## config.mk

```make
export PLATFORM = ihp-sg13g2
export DESIGN_NAME = guess_timeout_counter
export DESIGN_NICKNAME = d
export VERILOG_FILES = /design/src/rtl/screen_sequence_checker_pkg.sv /design/src/rtl/guess_timeout_counter.sv
export SDC_FILE = /design/constraint.sdc
export NUM_CORES = 1
export LEC_CHECK = 0
export BUFFER_PORTS_ARGS = -buffer_cell sg13g2_buf_4
export CAP_MARGIN = 20
export CORE_UTILIZATION = 35
export DETAILED_ROUTE_END_ITERATION = 16
export HOLD_SLACK_MARGIN = 0.02
export PLACE_DENSITY = 0.59
export SYNTH_ARGS = -nofsm -noshare
export SYNTH_HDL_FRONTEND = slang
export SYNTH_SLANG_ARGS = --single-unit
export TNS_END_PERCENT = 20
```

## constraint.sdc

```tcl
create_clock -name clk -period 1.65 [get_ports clk]
set_input_delay 0.33 -clock clk [delete_from_list [all_inputs] [get_ports clk]]
set_output_delay 0.33 -clock clk [all_outputs]
set_load 0.05 [all_outputs]
```

## src/rtl/screen_sequence_checker_pkg.sv

```systemverilog
// ---------------------------------------------------------------------------
// screen_sequence_checker_pkg
//
// Purpose:
//   Definitions shared by the bomb-defuse screen blocks: the LFSR screen
//   generator, this sequence checker and the display decoder.
//
// Contents:
//   SYMBOL_W, NUM_SCREENS - geometry of the bottom-screen symbol row
//   STAGE_W, STRIKE_W     - widths of the checker's progress counters
//   symbol_t              - one screen symbol
//   state_t               - checker states (IDLE/ARMED/DEFUSED/EXPLODED)
//   strike_inc()          - saturating strike-counter increment
// ---------------------------------------------------------------------------
package screen_sequence_checker_pkg;

  localparam int SYMBOL_W    = 2;
  localparam int NUM_SCREENS = 4;
  localparam int STAGE_W     = 3;
  localparam int STRIKE_W    = 3;

  typedef logic [SYMBOL_W-1:0] symbol_t;

  typedef enum logic [1:0] {
    IDLE     = 2'd0,
    ARMED    = 2'd1,
    DEFUSED  = 2'd2,
    EXPLODED = 2'd3
  } state_t;

  // Strike count never climbs past the explosion limit.
  function automatic logic [STRIKE_W-1:0] strike_inc(
    input logic [STRIKE_W-1:0] count,
    input logic [STRIKE_W-1:0] limit
  );
    return (count >= limit) ? limit : count + STRIKE_W'(1);
  endfunction

endpackage

```

## src/rtl/guess_timeout_counter.sv

```systemverilog
// ---------------------------------------------------------------------------
// guess_timeout_counter
//
// Purpose:
//   Loadable down-counter that measures how long the player has been
//   sitting on a guess. Stops at zero and flags it; reload wins over enable.
//
// Ports:
//   clk        in   system clock
//   rst_n      in   asynchronous active-low reset
//   reload     in   load load_value on the next edge
//   enable     in   count down by one per cycle while nonzero
//   load_value in   WIDTH-bit reload value
//   zero       out  counter currently holds zero
// ---------------------------------------------------------------------------
module guess_timeout_counter
  import screen_sequence_checker_pkg::*;
#(
  parameter int WIDTH = 26
) (
  input  logic             clk,
  input  logic             rst_n,
  input  logic             reload,
  input  logic             enable,
  input  logic [WIDTH-1:0] load_value,
  output logic             zero
);

  logic [WIDTH-1:0] count;

  // Down-count with reload priority; parks at zero until reloaded.
  always_ff @(posedge clk or negedge rst_n) begin
    if (!rst_n) begin
      count <= '0;
    end else if (reload) begin
      count <= load_value;
    end else if (enable && (count != '0)) begin
      count <= count - WIDTH'(1);
    end
  end

  assign zero = (count == '0);

endmodule

```

# Yosys cells after proc, flatten, opt, wreduce, memory -nomap -nowiden
# Index checks and enable logic that the tools add are counted.
[totals]
wordCells = 8
output_inout_bits = 1
register_bits = 26
in_bits = 30
[op_classes]
n_reduce_logical = 4
add_sub_neg = 1
muxes = 2
[op_table]
columns = ["cell", "n"]
rows = [
  ["$mux W26", 2],
  ["$logic_not A26 Y1", 1],
  ["$reduce_bool A26 Y1", 1],
  ["$sub A26 B1 Y26 const B", 1],
  ["$reduce_bool A2 Y1", 1],
  ["$logic_and A1 B1 Y1", 1],
]

# Depth between registers and ports, before layout
# Gate-level depths: netlist of the first run.
[depth]
depth_word = 4
ltp_mapped = 7

# Worst setup path after synthesis of the first run
# No wires, ideal clock.
[synth_timing]
kind = "register to output"
start = "reg count[4]"
end = "out zero"
arrival_time_ps = 956
path_buffers = 1
path_stages_with_launch = 6
slack_ps = 364
path_cell_list = "dfrbpq_1 -> nor4_2 -> and4_1 -> buf_8 -> nand2_2 -> inv_4"
[synth_between]
elab_chain_cells = 1
[synth_rtl]
columns = ["element", "line", "rtl"]
rows = [
  ["start, declared", "guess_timeout_counter.sv:29", "logic [WIDTH-1:0] count;"],
  ["start signal, assigned", "guess_timeout_counter.sv:36", "count <= load_value;"],
  ["start signal, assigned", "guess_timeout_counter.sv:38", "count <= count - WIDTH'(1);"],
  ["$logic_not A26 Y1", "guess_timeout_counter.sv:42", "assign zero = (count == '0);"],
  ["end, declared", "guess_timeout_counter.sv:26", "output logic zero"],
]
# No other way between the ends.

# Worst setup path in the final report of the first run
[layout_timing]
start = "reg count[17]"
end = "out zero"
# The elaborated chain is that of the path after synthesis.

==> key figures, run 1 <==
Outcome
  – Run status: finished, final reports clean

Timing
  – Final setup vio count: 0
  – Tmin final: 1.54 ns
  – Max-fanout violation count: 0
  – Worst slew pin tran: 0.262 ns
  – Fmax: 648 MHz
  – Unrepaired setup endpoints after global routing: false
  – Layout Skew: 0.00565 ns
  – Hold Violations, Final: 0
  – Slew HR: 89.6%
  – Final period util: 93.5%
  – Final slew viol count: 0
  – Setup Total Neg Slack: 0 ns

Cells and area
  – Most common cell after layout, fill and taps aside: buf_4
  – Antenna fix cells: 0
  – Layout Nets: 276
  – Finished Cell Area: 3610 um^2
  – Share of cells above drive strength 1: 18.3%
  – Most flops, register: count
  – Top Registers: count (26)
  – Most frequent cells in the layout: buf_4, dfrbpq_1, buf_1
  – Max FFs per register: 26
  – Area delta synth->final: 18.8%

Logic synthesis
  – Yosys reg bits: 26
  – Register area share after synthesis: 42.0%
  – Gate Count Post-Synth: 197
  – Avg Cell Area, Syn: 15.4 um^2
  – YS warnings: 1
  – Netlist cell types: 34
  – Mapped cell area: 3030 um^2
  – Top-area cell type share of the netlist area: 42.0%
  – Syn Nets: 227
  – Cell taking the most area after synthesis: dfrbpq_1
  – Synth area leaders: dfrbpq_1, o21ai_1, nand2_1

CTS
  – Clock buffer depth: 2
  – Insertion delay to the later sink of the worst-skew pair: 0.20 ns
  – TritonCTS Buffers: 5
  – Worst-path clk slew: 0.05 ns
  – H-tree levels: 2
  – Root Buffer: buf_4
  – CTS tree: done
  – CTS sink cnt: 26

Critical path
  – Crit start category: flip-flop
  – Reg2reg start: count[17]
  – Critical path's slowest cell: or4_1
  – CP Cell Sequence: or4_1, nor4_2, nand2_2, inv_4, buf_8
  – FF-to-FF End: count[4]
  – Worst EP arrival: 1.21 ns
  – Crit Path Max Fanout: 6
  – Crit Path Class: reg -> out
  – R2r setup slk: 0.21 ns
  – Critical Path RT: 1.32 ns
  – Critical Path End Type: primary output
  – R2R cell count: 7
  – CP max stage delay: 0.25 ns

Floorplan
  – Die height: 128 um
  – Core area: 8400 um^2
  – Die W: 128 um
  – Tapcell count: 0
  – Starting Density: 36.1%
  – Top-level port count: 31
  – Die area: 16400 um^2
  – Core Rows: 24

Power
  – Leak Pwr: 314 nW
  – Max rail drop VDD: 2980 uV
  – Power Dens Cells: 391 nW/um^2

GRT
  – Total GRT Usage: 5.16%
  – Largest net degree at the start of global routing: 9
  – Vias in the first global route: 1604
  – First-pass GRT wire length: 9510 um
  – Initial antenna violation count: 0
  – Overflow left after global routing: 0

Placed design
  – Dpl cell area: 3460 um^2
  – Global placement routability congestion: 0.455
  – DP HPWL: 4510 um
  – # port buffers: 30

Worst hold path
  – Worst Hold End: count[2]
  – Worst hold path class: in -> reg
  – Hold path cells: 3
  – Hold Startpoint: load_value[2]

Routing
  – WL/cell: 23.3 um
  – # DRC: 0
  – Drt first pass iters: 4
  – Via density per instance: 6.09
  – Routed via count: 1497
  – DRT antenna net count: 0
  – Final wirelength: 5740 um
  – First DRT Iteration DRCs: 85

Run
  – MaxCap Viol Count: 0
-- stage by stage --
step	setup WS [ns]	power (W)	std cells	utilization, %	hold slack [ns]
final	0.107	0.00141	246	42.9	0.285
after global routing	0.0127	0.00147	246	42.9	0.275
after CTS	0.00409	0.00142	241	42.2	0.279
after detailed placement	0.224	0.00116	234	41.2	0.331
after global placement	0.253	0.00116	234	41.2	0.333
after floorplan	0.364	0.00108	197	-	0.304
-- how the worst max path moves through the flow --
| stage | from | end | slack (ns) | cells past startpoint |
|---|---|---|---|---|
| 2_1_floorplan | count[4] | zero | 0.36 | 5 |
| 4_1_cts | count[16] | zero | 0.004 | 5 |
| 6_report | count[17] | zero | 0.11 | 5 |
| 3_5_place_dp | count[12] | zero | 0.22 | 5 |
| 3_3_place_gp | count[16] | zero | 0.25 | 5 |
| 5_1_grt | count[17] | zero | 0.01 | 5 |
-- report_power, final --
part,total [W],internal (W),switching [W]
registers,0.000960,0.000918,0.0000422
logic,0.000191,0.000105,0.0000864
clock network,0.000259,0.000116,0.000143
-- area by class of cell --
class / instances / area, um^2
multi-input cells: 153 / 1590
clock inverters: 2 / 10.9
flip-flops and latches: 26 / 1280
inverters: 8 / 49.0
clock buffers: 5 / 72.6
repair buffers: 52 / 604
fillers: 554 / 4800
-- worst max-delay path, delay by kind of cell (launching register included) --
family / cells / cell delay, ns
flops: 1 / 0.20
simple gates: 3 / 0.65
buf+inv: 2 / 0.16
-- timing repair --
item                       in CTS  in global routing
hold endpoints to repair        0                  0
setup endpoints to repair       1                  1
pin swaps                       1                  3
setup buffers                   0                  5
hold buffers                    0                  0
resized for setup               0                  3
-- cells in the mapped netlist, drive strengths merged --
library cell   n
dfrbpq        26
nand2         21
o21ai         21
a21oi         14
nand3         13
nor2b         12
nor3          11
buf           10
a22oi          8
inv            8
xnor2          8
nand4          7
or4            7
or2            5
a21o           4
mux2           4
nor2           4
and2           3
nor4           3
and3           2
or3            2
and4           1
nand2b         1
nand3b         1
xor2           1
-- kinds of logic (layout without fill, tap and decap cells) --
group	Yosys count	in the layout	synth area share [%]
compound gates	47	47	15.4
xor+xnor	9	9	4.31
simple gates	93	93	30.0
mux	4	4	2.39
buf+inv	18	67	5.86
flops	26	26	42.0
-- routing by layer --
metal	part of all wire, %	vias to the layer above	wire (um)	GRT usage, %
Metal3	46	12	2640	8.58
Metal5	0	-	0	0
Metal2	53	659	3030	12.5
Metal1	-	826	-	-
Metal4	1.2	0	68	0
(Power assumes the default switching activity.)
==> run 2, diff against run 1 <==
--- a/config.mk
+++ b/config.mk
@@ -5,6 +5,7 @@
 export SDC_FILE = /design/constraint.sdc
 export NUM_CORES = 1
 export LEC_CHECK = 0
+export ABC_AREA = 1
 export BUFFER_PORTS_ARGS = -buffer_cell sg13g2_buf_4
 export CAP_MARGIN = 20
 export CORE_UTILIZATION = 35
==> key figures, run 2 <==
Power
  – Power Dens Cells: 368 nW/um^2 (-5.9%)
  – Leak Pwr: 292 nW (-6.9%)
  – Max rail drop VDD: 5060 uV (+69%)

Critical path
  – Crit start category: flip-flop
  – Worst EP arrival: 1.51 ns (+0.30 ns)
  – Crit Path Max Fanout: 2 (-4)
  – Reg2reg start: count[0]
  – Critical Path End Type: primary output
  – Critical Path RT: 1.32 ns (about the same)
  – Worst setup path start: count[0]
  – Crit Path Class: reg -> out

Logic synthesis
  – Cell taking the most area after synthesis: dfrbpq_1
  – Synth area leaders: dfrbpq_1, nand2_1, nand3_1
  – Combinational family with the most area after synthesis: simple AND/OR/NAND/NOR gates
  – YS warnings: 1 (unchanged)
  – Netlist cell types: 24 (-29%)
  – Simple-Gate Fraction of Synth Area: 37.9% (+7.9 points)
  – Register area share after synthesis: 39.9% (-2.1 points)
  – Multiplexer area fraction after synthesis: 0% (-2.4 points)
  – Predominant post-synthesis flop cell: dfrbpq_1
  – Avg Cell Area, Syn: 12.4 um^2 (-20%)
  – Yosys reg bits: 26 (unchanged)
  – Xor/xnor cell area share of the yosys netlist: 3.64% (-0.67 points)
  – Compound-Gate Fraction of Synth Area: 10.6% (-4.8 points)
  – Top-count cell post-synth: nand2_1
  – Syn Nets: 288 (+27%)
  – Top-area cell type share of the netlist area: 39.9% (-2.1 points)
  – Gate Count Post-Synth: 258 (+31%)
  – Post-synth top cells: nand2_1, nand3_1, inv_1
  – Mapped cell area: 3190 um^2 (+5.2%)

Outcome
  – Run status: complete, but fails checks
  – Failing checks: negative setup slack

Routing
  – WL/cell: 19.4 um (-17%)
  – Drt first pass iters: 4 (unchanged)
  – First DRT Iteration DRCs: 86 (+1.2%)
  – Via density per instance: 5.29 (-13%)
  – Final wirelength: 6620 um (+15%)
  – Routed via count: 1803 (+20%)
  – DRT antenna net count: 0 (unchanged)
  – # DRC: 0 (unchanged)

Placed design
  – DP HPWL: 5120 um (+14%)
  – Dpl cell area: 3860 um^2 (+11%)
  – Global placement routability congestion: 0.465 (+2.2%)
  – # port buffers: 30 (unchanged)
  – Pre-CTS setup slack: -0.0268 ns (-0.251 ns)

Floorplan
  – Die area: 17000 um^2 (+3.8%)
  – Die W: 130 um (+1.9%)
  – Core area: 8620 um^2 (+2.6%)
  – Die height: 130 um (+1.9%)
  – Tapcell count: 0 (unchanged)
  – Core Rows: 24 (unchanged)
  – Starting Density: 37.0% (+0.92 points)
  – Top-level port count: 31 (unchanged)

Cells and area
  – Share of cells above drive strength 1: 21.4% (+3.1 points)
  – Most common cell after layout, fill and taps aside: nand2_1
  – Area delta synth->final: 33.1%
  – Top Registers: count (26)
  – Max FFs per register: 26 (unchanged)
  – Layout Nets: 371 (+34%)
  – Finished Cell Area: 4250 um^2 (+18%)
  – Most frequent cells in the layout: nand2_1, buf_1, buf_4
  – Antenna fix cells: 0 (unchanged)
  – Most flops, register: count

Timing
  – Worst slew pin tran: 0.218 ns (-0.0432 ns)
  – Tmin final: 1.84 ns (+0.299 ns)
  – Final setup vio count: 26 (+26)
  – Setup ws final: -0.192 ns (-0.299 ns)
  – Fmax: 543 MHz (-16%)
  – Worst-case hold slack: 0.301 ns (+0.0164 ns)
  – Layout Skew: 0.00621 ns (+0.000553 ns)
  – Unrepaired setup endpoints after global routing: true
  – Final slew viol count: 0 (unchanged)
  – Hold Violations, Final: 0 (unchanged)
  – Max-fanout violation count: 0 (unchanged)
  – Slew HR: 91.3% (+1.7 points)
  – Final period util: 112% (+18 points)

GRT
  – Largest net degree at the start of global routing: 9 (unchanged)
  – Total GRT Usage: 5.43% (+0.26 points)
  – Initial antenna violation count: 0 (unchanged)
  – First-pass GRT wire length: 10700 um (+13%)
  – Vias in the first global route: 1919 (+20%)
  – Overflow left after global routing: 0 (unchanged)

CTS
  – TritonCTS Buffers: 5 (unchanged)
  – CTS sink cnt: 26 (unchanged)
  – H-tree levels: 2 (unchanged)
  – Root Buffer: buf_4
  – Post-CTS Hold Fix Bufs: 0 (unchanged)
  – CTS tree: done
  – Worst-path clk slew: 0.05 ns (about the same)
  – Clock buffer depth: 2 (unchanged)
  – Insertion delay to the later sink of the worst-skew pair: 0.20 ns (about the same)

Run
  – MaxCap Viol Count: 0 (unchanged)

Worst hold path
  – Worst hold path class: in -> reg
  – Hold Startpoint: load_value[25]
-- run 2: cell families (layout without fill, tap and decap cells) --
family                    Yosys count  in the layout
and+or+nand+nor                   148            148
buffers and inverters              39            122
AOI/OAI and AO/OA                  37             37
DFF                                26             26
xor gates and xnor gates            8              8
-- run 2: final cells by class --
type,count,area (um^2)
clock inverter,2,10.9
fill,549,4370
sequential,26,1280
clock buffer,5,72.6
multi-input combinational,193,1730
inverter,27,149
timing repair buffer,88,1010
-- run 2: per-stage QoR --
| stage | utilization, % | power (W) | setup TNS (ns) | instances |
|---|---|---|---|---|
| after floorplan | - | 0.00116 | -6.56 | 258 |
| after global routing | 49.3 | 0.00164 | -7.85 | 341 |
| final | 49.3 | 0.00156 | -2.58 | 341 |
| after CTS | 47.9 | 0.00155 | -3.00 | 338 |
| after detailed placement | 44.8 | 0.00128 | -0.280 | 316 |
| after global placement | 44.8 | 0.00127 | 0 | 316 |
-- run 2: power breakdown --
part / switching [W] / internal [W] / total, W
combinational: 0.000161 / 0.000160 / 0.000321
clock: 0.000143 / 0.000116 / 0.000259
sequential: 0.0000399 / 0.000945 / 0.000984
total: 0.000343 / 0.00122 / 0.00156
-- run 2: worst max-delay path, stage by stage (launching register included) --
cell	delay (ns)
dfrbpq_1	0.19
nor2_2	0.06
nand4_1	0.16
nor3_2	0.13
nand4_1	0.15
nor2_2	0.08
nand3_1	0.12
nor3_2	0.10
nand3_1	0.15
inv_2	0.07
buf_8	0.09
-- run 2: metal layers --
metal	routed length, um	share of wire (%)	track usage (%)	vias to the layer above
Metal2	3500	53	12.8	772
Metal1	-	-	-	1019
Metal5	0	0	0	-
Metal3	3060	46	9.31	12
Metal4	53	0.80	0	0
-- run 2: path summary, 6_finish.rpt --
check                                  to  slack [ns]  cells after the start
worst max-delay path                 zero       -0.19                     10
worst min-delay path            count[25]        0.30                      3
worst max register to register   count[9]       -0.12                     18
worst min register to register  count[10]        0.31                      2
max in group asynchronous       count[11]        1.03                      2
min in group asynchronous        count[4]        0.33                      1
-- run 2: what timing repair did --
action,CTS,global route
endpoints found under the setup margin,25,26
resized for setup,13,19
pin swaps,3,5
setup buffers,16,7
==> run 3, diff against run 2 <==
--- a/config.mk
+++ b/config.mk
@@ -12,6 +12,7 @@
 export DETAILED_ROUTE_END_ITERATION = 16
 export HOLD_SLACK_MARGIN = 0.02
 export PLACE_DENSITY = 0.59
+export REMOVE_ABC_BUFFERS = 1
 export SYNTH_ARGS = -nofsm -noshare
 export SYNTH_HDL_FRONTEND = slang
 export SYNTH_SLANG_ARGS = --single-unit
==> key figures, run 3 (same netlist as run 2, synthesis figures left out) <==
Outcome
  – Run status: complete, but fails checks
  – Failing checks: negative setup slack

Critical path
  – R2R cell count: 14 (-4)
  – Reg2reg start: count[0]
  – Crit path max-delay family: simple AND/OR/NAND/NOR gates
  – Critical Path End Type: primary output
  – Crit Path Max Fanout: 2 (unchanged)
  – Critical Path RT: 1.32 ns (about the same)
  – Worst path buffer plus inverter count: 2 (unchanged)
  – Crit Path Class: reg -> out
  – CP max stage delay: 0.19 ns (about the same)
  – FF-to-FF End: count[9]
  – Crit start category: flip-flop
  – CP Cell Sequence: nor2_2, nand4_1, nor3_2, nand4_1, nor2_2, nand3_1, nor3_2, nand3_1, inv_1, buf_8
  – Worst EP arrival: 1.52 ns (about the same)
  – R2r setup slk: -0.13 ns (about the same)
  – Critical path's slowest cell: dfrbpq_1

Routing
  – # DRC: 0 (unchanged)
  – DRT antenna net count: 0 (unchanged)
  – Drt first pass iters: 4 (unchanged)
  – WL/cell: 20.1 um (+3.9%)
  – Via density per instance: 5.43 (+2.6%)
  – Routed via count: 1823 (+1.1%)
  – Final wirelength: 6770 um (+2.3%)
  – First DRT Iteration DRCs: 63 (-27%)

Cells and area
  – Top Registers: count (26)
  – Finished Cell Area: 4260 um^2 (+0.38%)
  – Most flops, register: count
  – Antenna fix cells: 0 (unchanged)
  – Max FFs per register: 26 (unchanged)
  – Area delta synth->final: 33.6%
  – Most frequent cells in the layout: nand2_1, buf_1, buf_4
  – Share of cells above drive strength 1: 26.5% (+5.1 points)
  – Most common cell after layout, fill and taps aside: nand2_1
  – Layout Nets: 366 (-1.3%)

Worst hold path
  – Hold Startpoint: load_value[25]
  – Worst hold path class: in -> reg
  – Hold path cells: 3 (unchanged)
  – Worst Hold End: count[25]

GRT
  – Vias in the first global route: 1960 (+2.1%)
  – Initial antenna violation count: 0 (unchanged)
  – First-pass GRT wire length: 11400 um (+6.0%)
  – Largest net degree at the start of global routing: 9 (unchanged)
  – Overflow left after global routing: 0 (unchanged)
  – Total GRT Usage: 5.68% (+0.26 points)

Floorplan
  – Die height: 130 um (unchanged)
  – Tapcell count: 0 (unchanged)
  – Die area: 17000 um^2 (unchanged)
  – Starting Density: 37.0% (unchanged)
  – Top-level port count: 31 (unchanged)
  – Core area: 8620 um^2 (unchanged)
  – Die W: 130 um (unchanged)
  – Core Rows: 24 (unchanged)

Timing
  – Unrepaired setup endpoints after global routing: true
  – Worst slew pin tran: 0.258 ns (+0.0397 ns)
  – Layout Skew: 0.00136 ns (-0.00484 ns)
  – Max-fanout violation count: 0 (unchanged)
  – Final setup vio count: 26 (unchanged)
  – Slew HR: 89.7% (-1.6 points)
  – Tmin final: 1.85 ns (+0.00451 ns)
  – Final period util: 112% (+0.27 points)
  – Hold Violations, Final: 0 (unchanged)
  – Fmax: 542 MHz (-0.24%)
  – Setup Total Neg Slack: -2.94 ns (-0.367 ns)
  – Final slew viol count: 0 (unchanged)
  – Setup ws final: -0.197 ns (-0.00451 ns)

CTS
  – Worst-path clk slew: 0.05 ns (about the same)
  – Post-CTS Hold Fix Bufs: 0 (unchanged)
  – CTS tree: done
  – Insertion delay to the later sink of the worst-skew pair: 0.19 ns (about the same)
  – TritonCTS Buffers: 5 (unchanged)
  – Clock buffer depth: 2 (unchanged)
  – Root Buffer: buf_4
  – H-tree levels: 2 (unchanged)
  – CTS sink cnt: 26 (unchanged)

Power
  – Max rail drop VDD: 3770 uV (-25%)
  – Power Dens Cells: 367 nW/um^2 (-0.35%)
  – Tot Pwr: 0.00156 W (about the same)
  – Leak Pwr: 293 nW (+0.19%)

Placed design
  – DP HPWL: 5120 um (+0.10%)
  – Dpl cell area: 3800 um^2 (-1.5%)
  – # port buffers: 30 (unchanged)
  – Global placement routability congestion: 0.461 (-0.97%)

Run
  – MaxCap Viol Count: 0 (unchanged)
[run 3: layout make-up]
type | instances | area (um^2)
Clock inverter | 2 | 10.9
Fill cell | 540 | 4360
Multi-Input combinational cell | 193 | 1770
Clock buffer | 5 | 72.6
Timing Repair Buffer | 83 | 978
Sequential cell | 26 | 1280
Inverter | 27 | 149
[run 3: through the flow]
stage	instances	util [%]	worst slack [ns]	hold slack, ns
CTS	336	47.5	-0.170	0.288
global route	336	49.5	-0.368	0.288
detailed placement	314	44.1	-0.00497	0.300
finish	336	49.5	-0.197	0.296
floorplan	246	-	-0.439	0.274
global placement	314	44.1	0.0693	0.286
[run 3: worst max-delay path by stage]
stage | start | endpoint | slack (ns) | depth (start not counted)
finish | count[0] | zero | -0.20 | 10
global route | count[0] | zero | -0.37 | 10
floorplan | count[0] | count[14] | -0.44 | 12
CTS | count[0] | zero | -0.17 | 10
detailed placement | count[1] | count[3] | -0.005 | 13
global placement | count[4] | count[20] | 0.07 | 14
[run 3: power breakdown]
| part | internal [W] | switching [W] |
|---|---|---|
| Combinational | 0.000154 | 0.000163 |
| Sequential | 0.000945 | 0.0000391 |
| Clock | 0.000116 | 0.000147 |
[run 3: worst reg2reg max path: cells and delay by family (launching register included)]
family / cells / stage delay, ns
and+or+nand+nor: 12 / 1.22
buffers and inverters: 2 / 0.25
DFF: 1 / 0.19
[run 3: routing by layer]
| layer | global-route usage [%] | vias to the layer above | wire, um |
|---|---|---|---|
| Metal3 | 9.08 | 22 | 3000 |
| Metal1 | - | 1006 | - |
| Metal5 | 0 | - | 0 |
| Metal4 | 0 | 0 | 116 |
| Metal2 | 14.3 | 795 | 3660 |
[run 3: repair_timing]
| item | CTS | global route |
|---|---|---|
| setup buffers | 17 | 6 |
| gates resized for setup | 24 | 38 |
| pin swaps | 5 | 7 |
| setup endpoints to repair | 14 | 27 |
